`config.mk`:
```
export PLATFORM = asap7
export DESIGN_NAME = alu
export DESIGN_NICKNAME = d
export VERILOG_FILES = /design/src/rtl/alu_pkg.sv /design/src/rtl/alu_shifter.sv /design/src/rtl/alu.sv
export SDC_FILE = /design/constraint.sdc
export NUM_CORES = 1
export LEC_CHECK = 0
export BUFFER_PORTS_ARGS = -buffer_cell BUFx2_ASAP7_75t_R
export CAP_MARGIN = 40
export CORE_MARGIN = 0.75
export CORE_UTILIZATION = 45
export CORNER = WC
export CTS_CLUSTER_DIAMETER = 8
export DETAILED_ROUTE_END_ITERATION = 16
export PLACE_DENSITY = 0.77
export RECOVER_POWER = 50
export SETUP_SLACK_MARGIN = 2.0
export SLEW_MARGIN = 15
export SYNTH_ARGS = -nofsm -noshare
export SYNTH_HDL_FRONTEND = slang
export SYNTH_SLANG_ARGS = --single-unit
export TNS_END_PERCENT = 100
```
`constraint.sdc`:
```
# times in ps, capacitances in fF
create_clock -name clk -period 1770 [get_ports clk]
set_input_delay 442.5 -clock clk [delete_from_list [all_inputs] [get_ports clk]]
set_output_delay 442.5 -clock clk [all_outputs]
set_load 1 [all_outputs]
```
`src/rtl/alu_pkg.sv`:
```
// rtl/alu_pkg.sv - shared word width, opcode constants and shift mode type for the ALU
package alu_pkg;

   localparam int WORD = 16;

   localparam logic [4:0] OP_ADD  = 5'b00000;
   localparam logic [4:0] OP_SUB  = 5'b00001;
   localparam logic [4:0] OP_AND  = 5'b00010;
   localparam logic [4:0] OP_OR   = 5'b00011;
   localparam logic [4:0] OP_XOR  = 5'b00100;
   localparam logic [4:0] OP_NOT  = 5'b00101;
   localparam logic [4:0] OP_NEG  = 5'b00110;
   localparam logic [4:0] OP_SHL  = 5'b00111;
   localparam logic [4:0] OP_SHR  = 5'b01000;
   localparam logic [4:0] OP_SAR  = 5'b01001;
   localparam logic [4:0] OP_SLT  = 5'b01010;
   localparam logic [4:0] OP_SLTU = 5'b01011;
   localparam logic [4:0] OP_PASSX = 5'b01100;
   localparam logic [4:0] OP_PASSY = 5'b01101;
   localparam logic [4:0] OP_MUL  = 5'b01110;
   localparam logic [4:0] OP_EQ   = 5'b01111;

   typedef enum logic [1:0] {
      SH_LEFT  = 2'd0,
      SH_RIGHT = 2'd1,
      SH_ARITH = 2'd2
   } shift_mode_t;

endpackage

```
`src/rtl/alu_shifter.sv`:
```
// rtl/alu_shifter.sv - combinational barrel shifter: logical left/right and arithmetic right
module alu_shifter
   import alu_pkg::*;
#(
   parameter int WIDTH = WORD
) (
   input  logic [WIDTH-1:0] x,
   input  logic [3:0]       amount,
   input  shift_mode_t      mode,
   output logic [WIDTH-1:0] result
);

   always_comb begin
      result = x;
      case (mode)
         SH_LEFT:  result = x << amount;
         SH_RIGHT: result = x >> amount;
         SH_ARITH: result = $signed(x) >>> amount;
         default:  result = x;
      endcase
   end

endmodule

```
`src/rtl/alu.sv`:
```
// rtl/alu.sv - single-cycle ALU with one registered result stage
module alu
   import alu_pkg::*;
#(
   parameter int WIDTH = WORD
) (
   output logic [WIDTH-1:0] z,
   input  logic [4:0]       ALUop,
   input  logic [WIDTH-1:0] X,
   input  logic [WIDTH-1:0] Y,
   input  logic             clk,
   input  logic             rst_n
);

   shift_mode_t      shift_mode;
   logic [WIDTH-1:0] shift_result;
   logic [WIDTH-1:0] mul_low;
   logic [WIDTH-1:0] next_z;

   always_comb begin
      shift_mode = SH_LEFT;
      case (ALUop)
         OP_SHR:  shift_mode = SH_RIGHT;
         OP_SAR:  shift_mode = SH_ARITH;
         default: shift_mode = SH_LEFT;
      endcase
   end

   alu_shifter #(.WIDTH(WIDTH)) u_shifter (
      .x      (X),
      .amount (Y[3:0]),
      .mode   (shift_mode),
      .result (shift_result)
   );

   assign mul_low = X * Y;

   // Compare results occupy bit 0 only; everything above is zero.
   always_comb begin
      next_z = '0;
      case (ALUop)
         OP_ADD:   next_z = X + Y;
         OP_SUB:   next_z = X - Y;
         OP_AND:   next_z = X & Y;
         OP_OR:    next_z = X | Y;
         OP_XOR:   next_z = X ^ Y;
         OP_NOT:   next_z = ~X;
         OP_NEG:   next_z = -X;
         OP_SHL,
         OP_SHR,
         OP_SAR:   next_z = shift_result;
         OP_SLT:   next_z = {{(WIDTH-1){1'b0}}, ($signed(X) < $signed(Y))};
         OP_SLTU:  next_z = {{(WIDTH-1){1'b0}}, (X < Y)};
         OP_PASSX: next_z = X;
         OP_PASSY: next_z = Y;
         OP_MUL:   next_z = mul_low;
         OP_EQ:    next_z = {{(WIDTH-1){1'b0}}, (X == Y)};
         default:  next_z = '0;
      endcase
   end

   always_ff @(posedge clk or negedge rst_n) begin
      if (!rst_n) begin
         z <= '0;
      end else begin
         z <= next_z;
      end
   end

endmodule

```
==> key figures <==
Timing
  • Final min period: approximately 1600 ps
  • Final hold viol count: 0
  • Min Hold Slack: around 380 ps
  • Fin. max-slew vios: 0
  • Fmax: between 600 and 700 MHz
  • Max-Slew Margin vs Limit: 25.5%
  • Final setup viols: 0
  • Worst-margin pin slew: 238 ps
  • RSZ-0062 raised after global routing: false
  • Setup TNS: 0 ps
  • Worst setup margin: around 170 ps
  • Final period util: roughly 90%

Floorplan
  • Starting Density: 45.4%
  • Site Rows: 64
  • Io pins: 55
  • Core Footprint: 300 um^2
  • Die X: 18.9 um
  • Die Ht: 18.9 um
  • Die ar.: approximately 360 um^2

Place
  • GPL Wtd Cong: 0.644
  • Pre-CTS WS: roughly 110 ps
  • Dpl hpwl: 2870 um
  • Inst Count DP: about 1400
  • Port-buffer cells: 54

Final layout
  • ANT cells: 0
  • Register Area: 6.07 um^2
  • Multi-input gate area: ~110 um^2
  • Max FFs per register: 16
  • Registers with the most flip-flops: z (16)
  • Most flops, register: z
  • Share of post-route cells with drive strength above 1: 43.5%
  • Layout area overhead: 2.14%
  • Fill cell count: 1584
  • Non-Filler Instances: 1396
  • Final net count: 1388

Clocking
  • CTS tree: built
  • Clock transition at the registers of the reported paths: 26 ps
  • Clk sink count: 16
  • CTS H-tree depth: 1
  • Root Driver: BUFx4
  • Clock tree buffer depth: 2
  • Post-CTS Repair Setup Buffers: 0
  • Post_cts resized: 0
  • Num CTS Buffers: 3
  • Hold Buf Count CTS: 0

Global route
  • Gr usage total: 11.9%
  • M4 Usage GRT: 3.02%
  • Largest net degree at the start of global routing: 44
  • GRT overflow: 0
  • Vias in the first global route: 10300
  • M3 usage: 25.1%
  • Gr busiest metal: M2
  • M2 GRT Util: 27.6%
  • Global-route wire length before repair: 5500 um

Detailed routing
  • Routed len/inst: around 2.6 um
  • ANT nets after route: 0
  • WL final: 3580 um
  • First-pass iteration count of the detailed router: 4
  • Vias: 11500
  • DR DRC count: 0
  • Routed vias/inst: 8.24
  • DRT iter0 DRCs: 429

Critical path
  • Worst Path Arrival: 1661 ps
  • Worst path cell trace: BUFx2, AND2x2, FAx1, INVx1, FAx1, INVx1, AND3x1, FAx1, XOR2x2, FAx1, INVx1, FAx1, MAJx2, OA21x2, MAJx2, MAJx2, MAJx2, MAJx2, XNOR2x2, AO221x1, OR4x1
  • Worst Setup End Kind: flip-flop
  • Critical Setup Path Class: primary input to flip-flop
  • Worst EP required: between 1500 and 2000 ps
  • Crit path largest cell delay: 139 ps
  • Peak fanout along the critical path: 23
  • Slowest CP cell: FAx1
  • Crit path max-delay family: adder cells
  • Buffers & Inverters on Critical Path: 4
  • CP Launch Type: primary input

Synthesis
  • Largest area contributor in the netlist: FAx1
  • Adder-cell share of the synthesized area: 15.1%
  • Post-synthesis simple-gate area fraction: 28.6%
  • Ys flop type: DFFASRHQNx1
  • Post-synthesis compound-gate area fraction: a little over a quarter
  • Synthesized area: around 140 um^2
  • Sequential area share after synthesis: 4.45%
  • Synth top area share: 12.0%
  • Xor and xnor area share after synthesis: roughly 15%
  • Synthesized area per cell: 0.107 um^2
  • Area contributors post-synth: FAx1 12%, XNOR2x2 11%, AND2x2 10%
  • Post-synthesis cell count: around 1300
  • Synth Register Bits: 16
  • Synth Warn #: 1
  • Ys async rst share: 100%
  • Largest family of logic cells by synthesized area: simple AND/OR/NAND/NOR gates
  • Cell variety after synth: 42

Outcome
  • Status: complete, no violations

Pwr
  • Static Leak: 1460 nW
  • Worst ir drop on vdd: approximately 0.0015 V
  • Total Power: 0.278 mW
  • PwrDens: roughly 2000 nW/um^2

Job
  • Max cap viols: 0

Hold path
  • Worst min path class: primary input to asynchronous set/reset pin
## placed cells by master (no fill, tap or decap), drive strengths merged
cell | Yosys | routed
INV | 183 | 183
AND2 | 161 | 161
XNOR2 | 94 | 94
AO21 | 89 | 89
FA | 80 | 80
BUF | 99 | 77
NAND2 | 73 | 73
OA211 | 53 | 53
AND3 | 52 | 52
OA21 | 46 | 46
OR3 | 44 | 44
OR2 | 34 | 34
MAJ | 32 | 32
AO221 | 31 | 31
NOR2 | 30 | 30
XOR2 | 29 | 29
AOI21 | 17 | 17
OR4 | 17 | 17
DFFASRHQN | 16 | 16
TIEHI | 1 | 16
OAI21 | 15 | 15
OA22 | 13 | 13
AO32 | 13 | 13
AND4 | 11 | 11
AO22 | 6 | 6
AND5 | 6 | 6
AOI211 | 5 | 5
AO222 | 4 | 4
AO211 | 4 | 4
OAI22 | 3 | 3
OR5 | 3 | 3
NOR3 | 3 | 3
AOI22 | 3 | 3
OA33 | 2 | 2
AOI221 | 1 | 1
OA31 | 1 | 1
AO31 | 1 | 1
## power by group
part           internal [mW]  switching, mW  leakage (nW)
combinational          0.137          0.124          1420
clock                0.00386        0.00229          8.25
sequential           0.00872       0.000427          35.3
total                  0.149          0.127          1460
## synth_stat cells, types with 2 or more instances
master / n
AND2x2: 161
AND3x1: 52
AND4x1: 11
AND5x1: 5
AO211x2: 4
AO21x1: 89
AO221x1: 30
AO222x2: 4
AO22x1: 6
AO32x1: 13
AOI211x1: 5
AOI21x1: 17
AOI22x1: 3
BUFx2: 92
BUFx3: 7
DFFASRHQNx1: 16
FAx1: 80
INVx1: 181
INVx2: 2
MAJx2: 32
NAND2x1: 73
NOR2x1: 30
NOR3x1: 3
OA211x2: 53
OA21x2: 46
OA22x2: 13
OA33x2: 2
OAI21x1: 15
OAI22x1: 3
OR2x2: 34
OR3x1: 44
OR4x1: 17
OR5x1: 3
XNOR2x1: 4
XNOR2x2: 90
XOR2x2: 29
## kinds of logic (layout without fill, tap and decap cells)
| logic type | after synthesis | after routing |
|---|---|---|
| other | 1 | 16 |
| buffers and inverters | 282 | 260 |
| AO/OA/AOI/OAI | 307 | 307 |
| adder cells (fa/ha/maj) | 112 | 112 |
| flip-flops | 16 | 16 |
| XOR/XNOR | 123 | 123 |
| AND/OR/NAND/NOR | 434 | 434 |
## layer usage
metal	vias to the layer above	wire [um]
M1	4065	-
M2	6284	1130
M3	1051	1780
M4	99	567
M5	2	104
M6	0	1
M7	-	0
## per-stage QoR
stage	instance area, um^2	utilization (%)
4_1_cts	139	46.3
5_1_grt	139	46.3
2_1_floorplan	137	-
3_3_place_gp	139	46.2
6_report	139	46.3
3_5_place_dp	139	46.2
## worst paths after layout
check                        end  cells after the start  slack [ps]     start
min                         z[9]                      1         377     rst_n
max                        z[14]                     21         171      Y[4]
max in group asynchronous   z[2]                      1        1366     rst_n
min in group clk            z[0]                      3         471  ALUop[3]
## final cells by class
cell class / instances / area share, %
flip-flops and latches: 16 / 4.36
well taps: 128 / 2.68
multi-input cells: 976 / 82.5
repair buffers: 73 / 3.86
inverters: 183 / 5.77
clock buffers: 4 / 0.346
tie cells: 16 / 0.503
No activity file was read; power rests on OpenSTA's default activity.
